<file path="src/rtl/fetch_unit.sv">
// Instruction fetch stage: one bram read per cycle into a PC-tagged prefetch FIFO.
// Optional FETCH_STALL_CNT_EN adds o_stall_cycles (cycles in RUN with nothing to offer decode).
module fetch_unit #(
   parameter int                    ADDR_WIDTH = 32,
   parameter int                    DATA_WIDTH = 32,
   parameter int                    FIFO_DEPTH = 4,
   parameter logic [ADDR_WIDTH-1:0] RESET_PC   = '0
) (
   input  logic                          clk,
   input  logic                          rst,
   input  logic                          i_halt,
   input  logic                          i_redirect,
   input  logic [ADDR_WIDTH-1:0]         i_redirect_pc,
   output logic [ADDR_WIDTH-1:0]         o_mem_addr,
   output logic                          o_mem_write,
   input  logic [DATA_WIDTH-1:0]         i_mem_data,
   output logic [DATA_WIDTH-1:0]         o_instr,
   output logic [ADDR_WIDTH-1:0]         o_instr_pc,
   output logic                          o_valid,
   input  logic                          i_ready,
   output logic [$clog2(FIFO_DEPTH):0]   o_level
`ifdef FETCH_STALL_CNT_EN
   ,
   output logic [31:0]                   o_stall_cycles
`endif
);

   localparam int PW = $clog2(FIFO_DEPTH);
   localparam int CW = PW + 1;

   typedef enum logic {RUN, HALT} state_t;

   state_t                state, state_nxt;
   logic [ADDR_WIDTH-1:0] fpc;
   logic                  req_valid;
   logic [ADDR_WIDTH-1:0] req_pc;
   logic [CW-1:0]         count;
   logic [PW-1:0]         rd_ptr, wr_ptr;
   logic [DATA_WIDTH-1:0] fifo_data [FIFO_DEPTH];
   logic [ADDR_WIDTH-1:0] fifo_pc   [FIFO_DEPTH];

   logic issue, push, pop;
   logic [CW-1:0] occupancy;

   // Occupancy counts the in-flight read so issue can never overrun the FIFO.
   assign occupancy = count + CW'(req_valid);
   assign issue     = (state == RUN) && !i_redirect && (occupancy < CW'(FIFO_DEPTH));
   assign push      = req_valid && !i_redirect;
   assign pop       = o_valid && i_ready && !i_redirect;

   assign o_mem_write = 1'b0;
   assign o_valid     = (count != '0);
   assign o_level     = count;
   assign o_instr     = o_valid ? fifo_data[rd_ptr] : '0;
   assign o_instr_pc  = o_valid ? fifo_pc[rd_ptr]   : '0;

   always_ff @(posedge clk or posedge rst) begin
      if (rst) state <= RUN;
      else     state <= state_nxt;
   end

   always_comb begin
      state_nxt = state;
      case (state)
         RUN:     if (i_halt)  state_nxt = HALT;
         HALT:    if (!i_halt) state_nxt = RUN;
         default: state_nxt = RUN;
      endcase
   end

   always_ff @(posedge clk or posedge rst) begin
      if (rst) begin
         fpc        <= RESET_PC;
         o_mem_addr <= RESET_PC;
         req_valid  <= 1'b0;
         req_pc     <= '0;
      end else begin
         if (issue) begin
            o_mem_addr <= fpc;
            req_pc     <= fpc;
            req_valid  <= 1'b1;
            fpc        <= fpc + 1'b1;
         end else begin
            req_valid  <= 1'b0;
         end
         if (i_redirect) fpc <= i_redirect_pc;
      end
   end

   always_ff @(posedge clk or posedge rst) begin
      if (rst) begin
         count  <= '0;
         rd_ptr <= '0;
         wr_ptr <= '0;
      end else if (i_redirect) begin
         count  <= '0;
         rd_ptr <= '0;
         wr_ptr <= '0;
      end else begin
         if (push) wr_ptr <= wr_ptr + 1'b1;
         if (pop)  rd_ptr <= rd_ptr + 1'b1;
         case ({push, pop})
            2'b10:   count <= count + 1'b1;
            2'b01:   count <= count - 1'b1;
            default: count <= count;
         endcase
      end
   end

   // Storage needs no reset; count gates every read of it.
   always_ff @(posedge clk) begin
      if (push) begin
         fifo_data[wr_ptr] <= i_mem_data;
         fifo_pc[wr_ptr]   <= req_pc;
      end
   end

`ifdef FETCH_STALL_CNT_EN
   always_ff @(posedge clk or posedge rst) begin
      if (rst)
         o_stall_cycles <= '0;
      else if ((state == RUN) && !o_valid && !i_redirect && (o_stall_cycles != 32'hFFFF_FFFF))
         o_stall_cycles <= o_stall_cycles + 1'b1;
   end
`endif

endmodule

</file>
<file path="config.mk">
export PLATFORM = asap7
export DESIGN_NAME = fetch_unit
export DESIGN_NICKNAME = d
export VERILOG_FILES = /design/src/rtl/fetch_unit.sv
export SDC_FILE = /design/constraint.sdc
export NUM_CORES = 1
export LEC_CHECK = 0
export BUFFER_PORTS_ARGS = -buffer_cell BUFx3_ASAP7_75t_R
export CAP_MARGIN = 20
export CORE_MARGIN = 1.5
export CORE_UTILIZATION = 43
export CORNER = TC
export CTS_BUF_LIST = BUFx8_ASAP7_75t_R
export DETAILED_ROUTE_END_ITERATION = 8
export PLACE_DENSITY = 0.74
export SLEW_MARGIN = 40
export SYNTH_ARGS = -nofsm -noshare
export SYNTH_HDL_FRONTEND = slang
export SYNTH_SLANG_ARGS = --single-unit
</file>
<file path="constraint.sdc">
# times in ps, capacitances in fF
create_clock -name clk -period 400 [get_ports clk]
set_clock_uncertainty 10 [all_clocks]
set_input_delay 80 -clock clk [delete_from_list [all_inputs] [get_ports clk]]
set_output_delay 80 -clock clk [all_outputs]
set_load 2 [all_outputs]
</file>
==> results of run 1 <==
-- layout make-up --
class,count,share of cell area [%]
well taps,168,1.862
flip-flops and latches,329,38.89
inverters,204,3.413
clock buffers,49,3.258
clock inverters,23,0.5043
multi-input cells,1083,40.19
tie cells,74,1.230
repair buffers,241,10.65
-- stage by stage --
step | setup WS (ps) | cells | setup TNS [ps] | hold WS [ps] | cell area [um^2]
floorplan | 65.84 | 1825 | 0 | 53.34 | 230.1
global placement | 39.51 | 2069 | 0 | 54.50 | 244.4
detailed placement | 38.94 | 2069 | 0 | 54.53 | 244.4
CTS | -13.95 | 2164 | -402.0 | 2.948 | 259.4
global route | -23.33 | 2171 | -1168 | 2.348 | 263.1
finish | -12.07 | 2171 | -475.4 | 7.095 | 263.1
-- report_power, final --
group	switching [mW]	internal, mW
registers	0.276	1.55
logic	0.969	1.32
clock network	0.362	0.428
total	1.61	3.30
-- layer usage --
layer | up-vias | share of wire [%]
M1 | 6193 | -
M2 | 8857 | 39
M3 | 999 | 47
M4 | 139 | 11
M5 | 0 | 2.1
M6 | 0 | 0
M7 | - | 0
-- state kept, by name (all words and copies together), names as in the netlist --
name       cells
fifo_data    128
fifo_pc      128
fpc           32
req_pc        32
wr_ptr         2
o_level        3
rd_ptr         2
state          1
req_valid      1
-- placed cells by master (no fill, tap or decap), types with 45 or more instances in the layout --
| cell | netlist | routed |
|---|---|---|
| AND2x2 | 45 | 45 |
| AND3x1 | 47 | 47 |
| AO21x1 | 175 | 175 |
| BUFx3 | 7 | 158 |
| BUFx6f | 0 | 54 |
| BUFx8 | 0 | 49 |
| DFFASRHQNx1 | 73 | 73 |
| DFFHQNx1 | 256 | 256 |
| INVx1 | 203 | 210 |
| NAND2x1 | 267 | 265 |
| NOR2x1 | 78 | 78 |
| OA211x2 | 137 | 137 |
| OA21x2 | 219 | 219 |
| TIEHIx1 | 1 | 73 |
-- how the worst max path moves through the flow --
| stage | from | to | slack (ps) | cells past startpoint |
|---|---|---|---|---|
| 6_report | rd_ptr[1] | o_instr[9] | -12 | 7 |
| 5_1_grt | rd_ptr[1] | o_instr[5] | -23 | 7 |
| 4_1_cts | rd_ptr[1] | o_instr_pc[23] | -14 | 7 |
| 3_5_place_dp | fpc[1] | fpc[16] | 39 | 6 |
| 3_3_place_gp | fpc[1] | fpc[16] | 40 | 6 |
| 2_1_floorplan | o_level[1] | o_level[2] | 66 | 9 |
-- worst register-to-register path: cells and delay by family, from the launching register on --
kind                   cells  stage delay (ps)
buffers and inverters      1               50
AND/OR/NAND/NOR            4              199
flip-flops                 1               72
AO/OA/AOI/OAI              1               28
-- cells by family (layout without fill, tap and decap cells) --
| kind of cell | after synthesis | count (layout) | share of synthesized area [%] |
|---|---|---|---|
| AOI/OAI and AO/OA | 572 | 572 | 26.07 |
| and+or+nand+nor | 497 | 497 | 19.47 |
| buffers and inverters | 339 | 517 | 8.320 |
| DFF | 329 | 329 | 45.09 |
| xor gates and xnor gates | 13 | 13 | 0.9188 |
| other | 2 | 74 | 0.03855 |
| adders and majority gates | 1 | 1 | 0.08995 |
-- timing repair --
action	4_1_cts	5_1_grt
setup buffers	11	3
resized for setup	67	51
pin swaps	8	3
setup endpoints to repair	65	64
gates cloned	10	4
hold buffers	2	0
hold endpoints to repair	1	0
==> flow_metrics.env, run 1 <==
export IMPL_initial_utilization_pct=43.60
export IMPL_total_power_mw=4.902
export IMPL_io_buffers=168
export IMPL_vdd_drop_max_mv=7.200
export IMPL_use_m2_pct=21.68
export IMPL_dieArea_um2=674.5
export IMPL_multi_input_area_um2=105.7
export IMPL_r2r_setup_slack_ps=35
export IMPL_nets=2044
export IMPL_fin_util_pct=50.55
export IMPL_area_growth_pct=15.95
export IMPL_synth_distinct_cells=36
export IMPL_clockRootBuffer="BUFx8"
export IMPL_max_stage_delay_ps=61
export IMPL_drive_gt1_share_pct=36.79
export IMPL_finalHoldViolCount=0
export IMPL_detailroute_wirelength_m3_um=2407
export IMPL_rr_endpoint="fpc[16]"
export IMPL_grt_max_degree=73
export IMPL_fillers=2541
export IMPL_required_ps=310
export IMPL_fmax_ghz=2.427
export IMPL_rsz0062_at_grt="true"
export IMPL_ff_latch_area_um2=102.3
export IMPL_crit_buf_inv=4
export IMPL_grt_overflow=0
export IMPL_async_reset_ff_share_pct=22.19
export IMPL_use_m4_pct=2.646
export IMPL_clk_pin_slew_ps=15
export IMPL_synthTopCellsByCount="267 x NAND2x1, 256 x DFFHQNx1, 219 x OA21x2"
export IMPL_violations="negative setup slack"
export IMPL_cp_max_fo=12
export IMPL_drtPass1Iterations=4
export IMPL_syn_avg_cell_area_um2=0.1294
export IMPL_ys_top_cells_by_area="DFFHQNx1 33%, DFFASRHQNx1 12%, NAND2x1 10%, OA21x2 9.8%, OA211x2 7.0%"
export IMPL_pin_count=170
export IMPL_period_needed_ps=412.1
export IMPL_status="finished with violations"
export IMPL_yosysTopAreaCellShare_pct=32.90
export IMPL_cts_tree="built"
export IMPL_h_tree_depth=2
export IMPL_numCtsBuffers=41
export IMPL_worstSetupPathType="register to primary output"
export IMPL_ys_warn_count=1
export IMPL_wl_per_cell_um=2.356
export IMPL_fin_ws_ps=-12.07
export IMPL_slew_headroom_pct=40.19
export IMPL_rr_worst_depth=6
export IMPL_syn_inst=1753
export IMPL_grt_pass1_wl_um=7808
export IMPL_grt_pass1_vias=14600
export IMPL_synth_flop_cell="DFFHQNx1"
export IMPL_drv_slew=0
export IMPL_insertion_delay_ps=86
export IMPL_synth_most_common_cell="NAND2x1"
export IMPL_hpwl_um=3295
export IMPL_top_usage_layer="M2"
export IMPL_grt_use_m3_pct=17.48
export IMPL_die_w_um=25.97
export IMPL_power_leakage_nw=243.1
export IMPL_m2Wirelength_um=2011
export IMPL_crit_family="buffers and inverters"
export IMPL_startpoint_type="register"
export IMPL_antennaDiodeCount=0
export IMPL_vias_per_cell=7.456
export IMPL_vias=16190
export IMPL_drc=0
export IMPL_setup_viol=61
export IMPL_ant_nets=0
export IMPL_crit_slowest_cell="DFFASRHQNx1"
export IMPL_wirelength_um=5114
export IMPL_fp_dieH_um=25.97
export IMPL_grtUsageTotal_pct=8.901
export IMPL_drt_iter0_markers=345
export IMPL_place_congestion=0.5342
export IMPL_hp_class="input pin to asynchronous set/reset pin"
export IMPL_ys_seq_elements=329
export IMPL_endpoint_kind="primary output"
export IMPL_reg2reg_from="fpc[1]"
export IMPL_m4_length_um=587
export IMPL_cts_sinks=329
export IMPL_finalCritPeriodShare_pct=103.0
export IMPL_power_density_mw_per_mm2=18630
export IMPL_path_cells="BUFx3 > BUFx12f > BUFx16f > NAND2x1 > OA211x2 > OA21x2 > BUFx6f"
export IMPL_coreArea_um2=520.5
export IMPL_yosysSeqAreaShare_pct=45.09
export IMPL_netlist_area_um2=226.9
export IMPL_tightestPinTransition_ps=191.4
export IMPL_arrival_ps=322
export IMPL_clk_path_buf_depth=3
export IMPL_cap_violations=0
export IMPL_yosys_area_top_type="DFFHQNx1"
export IMPL_rows=84
Power figures use the tool's default switching activity.
==> run 2: changes to the inputs <==
--- a/config.mk
+++ b/config.mk
@@ -8,11 +8,11 @@
 export BUFFER_PORTS_ARGS = -buffer_cell BUFx3_ASAP7_75t_R
 export CAP_MARGIN = 20
 export CORE_MARGIN = 1.5
-export CORE_UTILIZATION = 43
+export CORE_UTILIZATION = 50
 export CORNER = TC
 export CTS_BUF_LIST = BUFx8_ASAP7_75t_R
 export DETAILED_ROUTE_END_ITERATION = 8
-export PLACE_DENSITY = 0.74
+export PLACE_DENSITY = 0.85
 export SLEW_MARGIN = 40
 export SYNTH_ARGS = -nofsm -noshare
 export SYNTH_HDL_FRONTEND = slang
==> constraint.sdc (replaced) <==
# times in ps, capacitances in fF
create_clock -name clk -period 340 [get_ports clk]
set_clock_uncertainty 10 [all_clocks]
set_input_delay 68 -clock clk [delete_from_list [all_inputs] [get_ports clk]]
set_output_delay 68 -clock clk [all_outputs]
set_load 2 [all_outputs]
==> flow_metrics.env, run 2 (synthesis results as in run 1) <==
export IMPL_cts_tree="built"
export IMPL_intPower_mw=3.969
export IMPL_numCtsBuffers=41
export IMPL_wirelength_um=5184
export IMPL_drive_gt1_share_pct=39.38
export IMPL_grtUsageTotal_pct=10.25
export IMPL_dieArea_um2=590.6
export IMPL_vdd_drop_max_mv=9.107
export IMPL_grt_overflow=0
export IMPL_antennaDiodeCount=0
export IMPL_critPathLaunch="rd_ptr[0]"
export IMPL_finalHoldViolCount=0
export IMPL_seqPwrFrac_pct=36.5
export IMPL_vias_per_cell=7.519
export IMPL_cap_violations=0
export IMPL_fillers=2082
export IMPL_crit_path_end="o_instr[14]"
export IMPL_fmax_ghz=2.468
export IMPL_ff_latch_area_um2=102.3
export IMPL_insertion_delay_ps=85
export IMPL_endpoint_kind="primary output"
export IMPL_cts_sinks=329
export IMPL_drc=0
export IMPL_power_leakage_nw=259.2
export IMPL_worstSetupPathType="register to primary output"
export IMPL_vias=16750
export IMPL_cp_max_fo=44
export IMPL_fin_ws_ps=-65.26
export IMPL_die_w_um=24.30
export IMPL_grt_pass1_wl_um=7961
export IMPL_drt_iter0_markers=411
export IMPL_clockPowerShare_pct=15.9
export IMPL_dp_cells=2077
export IMPL_area_growth_pct=19.80
export IMPL_period_needed_ps=405.3
export IMPL_nets=2111
export IMPL_required_ps=262
export IMPL_setup_viol=65
export IMPL_rr_worst_depth=10
export IMPL_reg2reg_from="o_level[2]"
export IMPL_clk_path_buf_depth=3
export IMPL_arrival_ps=327
export IMPL_initial_utilization_pct=50.64
export IMPL_pin_count=170
export IMPL_fp_dieH_um=24.30
export IMPL_grt_max_degree=74
export IMPL_hp_class="input pin to register"
export IMPL_violations="negative setup slack"
export IMPL_startpoint_type="register"
export IMPL_rr_endpoint="o_level[2]"
export IMPL_layoutNonFillerInstCount=2228
export IMPL_rows=78
export IMPL_h_tree_depth=2
export IMPL_multi_input_area_um2=106.7
export IMPL_p_sw_share_pct=32.76
export IMPL_power_density_mw_per_mm2=21710
export IMPL_power_frac_comb_pct=47.6
export IMPL_reg_top3="fifo_data x128, fifo_pc x128"
export IMPL_switchingPower_mw=1.934
export IMPL_coreArea_um2=448.1
export IMPL_io_buffers=168
export IMPL_mostFrequentLayoutCells="256 x DFFHQNx1, 253 x NAND2x1, 219 x OA21x2, 214 x INVx1, 175 x AO21x1"
export IMPL_hpwl_um=3256
export IMPL_clockRootBuffer="BUFx8"
export IMPL_grt_pass1_vias=15130
export IMPL_place_congestion=0.5318
export IMPL_tightestPinTransition_ps=134.0
export IMPL_rsz0062_at_grt="true"
export IMPL_ant_nets=0
export IMPL_total_power_mw=5.903
export IMPL_slew_headroom_pct=58.12
export IMPL_clk_pin_slew_ps=17
export IMPL_finalCritPeriodShare_pct=119.2
export IMPL_r2r_setup_slack_ps=-3
export IMPL_drv_slew=0
export IMPL_drtPass1Iterations=4
export IMPL_wl_per_cell_um=2.327
export IMPL_status="finished with violations"
export IMPL_final_common_cell="DFFHQNx1"
[run 2: cell types whose count changed in the layout (fill, tap and decap cells not counted), sizes merged]
cell,previous run,this run
INV,227,228
BUF,290,358
[run 2: critical path, cell delays in order (launching register included)]
cell and delay, ps:
DFFASRHQNx1 71, INVx2 18, BUFx12f 24, OA211x2 60, OA21x2 28, BUFx6f 18
[run 2: layout make-up]
cell class / instances / area share (%)
clock buffers: 50 / 3.218
clock inverters: 24 / 0.4827
inverters: 204 / 3.309
multi-input cells: 1083 / 39.25
flip-flops and latches: 329 / 37.64
well taps: 156 / 1.673
tie cells: 74 / 1.191
repair buffers: 308 / 13.24
[run 2: worst min-delay path by stage]
stage                            startpoint               end  slack [ps]  depth (start not counted)
after floorplan                      i_halt             state          48                          0
after global placement     fifo_data[3][12]  fifo_data[3][12]          55                          2
after detailed placement    fifo_data[2][1]   fifo_data[2][1]          55                          2
after CTS                            i_halt             state           2                          3
after global routing      i_redirect_pc[30]           fpc[30]         0.4                          3
final                                i_halt             state           6                          3
[run 2: metrics by stage]
step | cell area, um^2 | hold slack, ps | utilization (%) | setup WS [ps] | setup TNS [ps]
after floorplan | 230.1 | 47.62 | - | 5.839 | 0
after global placement | 246.9 | 54.51 | 55.10 | 22.97 | 0
after detailed placement | 246.9 | 54.52 | 55.10 | 19.62 | 0
after CTS | 268.3 | 2.170 | 59.87 | -54.79 | -3321
after global routing | 271.8 | 0.4438 | 60.67 | -71.73 | -4161
final | 271.8 | 5.815 | 60.67 | -65.26 | -3602
[run 2: metal layers]
metal | track usage, % | share of wire, % | up-vias | wire [um]
M6 | 0 | 0 | 0 | 0
M3 | 20.52 | 48 | 1287 | 2470
M4 | 3.232 | 13 | 145 | 696
M5 | 1.930 | 2.9 | 0 | 148
M7 | 0 | 0 | - | 0
M1 | - | - | 6328 | -
M2 | 24.39 | 36 | 8992 | 1870
[run 2: power by group through the flow]
stage | Combinational [mW] | Clock, mW | Sequential (mW)
2_1_floorplan | 1.82 | 0 | 2.15
3_3_place_gp | 2.44 | 0 | 2.17
3_5_place_dp | 2.46 | 0 | 2.18
4_1_cts | 2.72 | 0.939 | 2.15
5_1_grt | 2.93 | 0.981 | 2.18
6_report | 2.81 | 0.938 | 2.16
[run 2: timing repair]
action,in CTS,in global routing
setup buffers,9,1
endpoints found under the hold margin,95,0
resized for setup,112,53
endpoints found under the setup margin,65,73
pin swaps,17,46
hold buffers,44,0
cloned,18,7
==> run 3: changes to the inputs <==
--- a/config.mk
+++ b/config.mk
@@ -12,7 +12,9 @@
 export CORNER = TC
 export CTS_BUF_LIST = BUFx8_ASAP7_75t_R
 export DETAILED_ROUTE_END_ITERATION = 8
-export PLACE_DENSITY = 0.85
+export MAX_ROUTING_LAYER = M5
+export PLACE_DENSITY = 0.82
+export SKIP_LAST_GASP = 1
 export SLEW_MARGIN = 40
 export SYNTH_ARGS = -nofsm -noshare
 export SYNTH_HDL_FRONTEND = slang
==> constraint.sdc (replaced) <==
# times in ps, capacitances in fF
create_clock -name clk -period 410 [get_ports clk]
set_clock_uncertainty 10 [all_clocks]
set_input_delay 82 -clock clk [delete_from_list [all_inputs] [get_ports clk]]
set_output_delay 82 -clock clk [all_outputs]
set_load 2 [all_outputs]
==> flow_metrics.env, run 3 (synthesis results as in run 1) <==
export IMPL_status="finished with violations"
export IMPL_violations="negative setup slack"
export IMPL_clockRootBuffer="BUFx8"
export IMPL_ff_latch_area_um2=102.3
export IMPL_arrival_ps=327
export IMPL_ant_nets=0
export IMPL_initial_utilization_pct=50.64
export IMPL_rows=78
export IMPL_critPathLaunch="rd_ptr[1]"
export IMPL_fp_dieH_um=24.30
export IMPL_setup_viol=47
export IMPL_power_density_mw_per_mm2=17960
export IMPL_grt_max_degree=67
export IMPL_clk_pin_slew_ps=16
export IMPL_antennaDiodeCount=0
export IMPL_m4_length_um=596
export IMPL_fin_util_pct=58.35
export IMPL_finalHoldViolCount=0
export IMPL_reg_top3="fifo_data x128, fifo_pc x128"
export IMPL_m2Wirelength_um=1865
export IMPL_nets=2035
export IMPL_vias=16010
export IMPL_dieArea_um2=590.6
export IMPL_wirelength_um=4967
export IMPL_grt_pass1_vias=14550
export IMPL_required_ps=318
export IMPL_hpwl_um=3195
export IMPL_die_w_um=24.30
export IMPL_wl_per_cell_um=2.308
export IMPL_rsz0062_at_grt="true"
export IMPL_period_needed_ps=418.7
export IMPL_clk_path_buf_depth=3
export IMPL_mostFrequentLayoutCells="256 x DFFHQNx1, 250 x NAND2x1, 219 x INVx1, 219 x OA21x2, 179 x BUFx3"
export IMPL_cap_violations=0
export IMPL_top_layer="M5"
export IMPL_vias_per_cell=7.439
export IMPL_slew_headroom_pct=45.46
export IMPL_multi_input_area_um2=106.6
export IMPL_grt_pass1_wl_um=7655
export IMPL_hp_class="input pin to register"
export IMPL_final_common_cell="DFFHQNx1"
export IMPL_io_buffers=168
export IMPL_hold_slack_ps=9.010
export IMPL_total_power_mw=4.697
export IMPL_fillers=2175
export IMPL_cts_tree="built"
export IMPL_area_growth_pct=15.21
export IMPL_max_stage_delay_ps=70
export IMPL_h_tree_depth=2
export IMPL_insertion_delay_ps=87
export IMPL_drtPass1Iterations=6
export IMPL_crit_slowest_cell="DFFASRHQNx1"
export IMPL_fin_ws_ps=-8.732
export IMPL_grtUsageTotal_pct=12.92
export IMPL_coreArea_um2=448.1
export IMPL_tns_ps=-203.1
export IMPL_vdd_drop_max_mv=8.615
export IMPL_drv_slew=0
export IMPL_fmax_ghz=2.388
export IMPL_drt_iter0_markers=431
export IMPL_detailroute_wirelength_m3_um=2373
export IMPL_finalCritPeriodShare_pct=102.1
export IMPL_worstSetupPathType="register to primary output"
export IMPL_reg2reg_from="o_level[1]"
export IMPL_startpoint_type="register"
export IMPL_path_cells="BUFx6f > BUFx12f > BUFx16f > NAND2x1 > OA211x2 > OA21x2 > BUFx6f"
export IMPL_hp_start="i_mem_data[6]"
export IMPL_drc=0
export IMPL_place_congestion=0.5849
export IMPL_cpMostUsedCell="BUFx6f"
export IMPL_tightestPinTransition_ps=174.5
export IMPL_grt_overflow=0
export IMPL_endpoint_kind="primary output"
export IMPL_drive_gt1_share_pct=36.87
export IMPL_cp_max_fo=7
export IMPL_cts_sinks=329
export IMPL_power_leakage_nw=238.8
export IMPL_pin_count=170
export IMPL_post_place_ws_ps=22.10
export IMPL_numCtsBuffers=40
-- run 3: changes by cell type in the layout (fill, tap and decap cells not counted), sizes merged --
cell     delta
CKINVDC     +1
BUF        -77
-- run 3: cell type report --
type / count / share of cell area, %
multi-input combinational: 1083 / 40.78
sequential: 329 / 39.14
timing repair buffer: 233 / 9.826
inverter: 204 / 3.435
clock buffer: 48 / 3.212
tap: 156 / 1.740
tie: 74 / 1.238
clock inverter: 25 / 0.6302
-- run 3: path summary, 6_finish.rpt --
path,to,slack [ps],depth (start not counted)
worst max-delay path,o_instr_pc[13],-9,7
worst min-delay path,fifo_data[0][6],9,2
worst max register to register,fpc[31],9,7
worst min register to register,fifo_data[3][9],55,2
max in group asynchronous,o_level[2],272,3
min in group asynchronous,fpc[5],11,2
-- run 3: critical path, delay by kind of cell (launching register included) --
| kind | cells | cell delay [ps] |
|---|---|---|
| buffers and inverters | 4 | 90 |
| AOI/OAI and AO/OA | 2 | 64 |
| and+or+nand+nor | 1 | 9 |
| DFF | 1 | 70 |
-- run 3: metal layers --
layer / track usage [%] / vias to the layer above
M4: 3.023 / 130
M5: 1.957 / 0
M3: 19.95 / 1006
M1: - / 6177
M7: - / -
M6: - / 0
M2: 23.51 / 8695
-- run 3: timing repair --
item	CTS	global route
gates resized for setup	68	12
cloned	9	1
pin swaps	20	12
setup buffers	9	3
hold endpoints to repair	1	0
hold buffers	2	0
endpoints found under the setup margin	64	64
-- run 3: per-stage QoR --
step	area (um^2)	cells
3_3_place_gp	244.1	2056
6_report	261.4	2152
5_1_grt	261.4	2152
4_1_cts	260.6	2149
3_5_place_dp	244.1	2056
2_1_floorplan	230.1	1825
-- run 3: where the power goes --
part	switching, mW	internal (mW)	total [mW]
Clock	0.350	0.411	0.761
Combinational	0.922	1.22	2.15
Sequential	0.278	1.51	1.79
Total	1.55	3.15	4.70
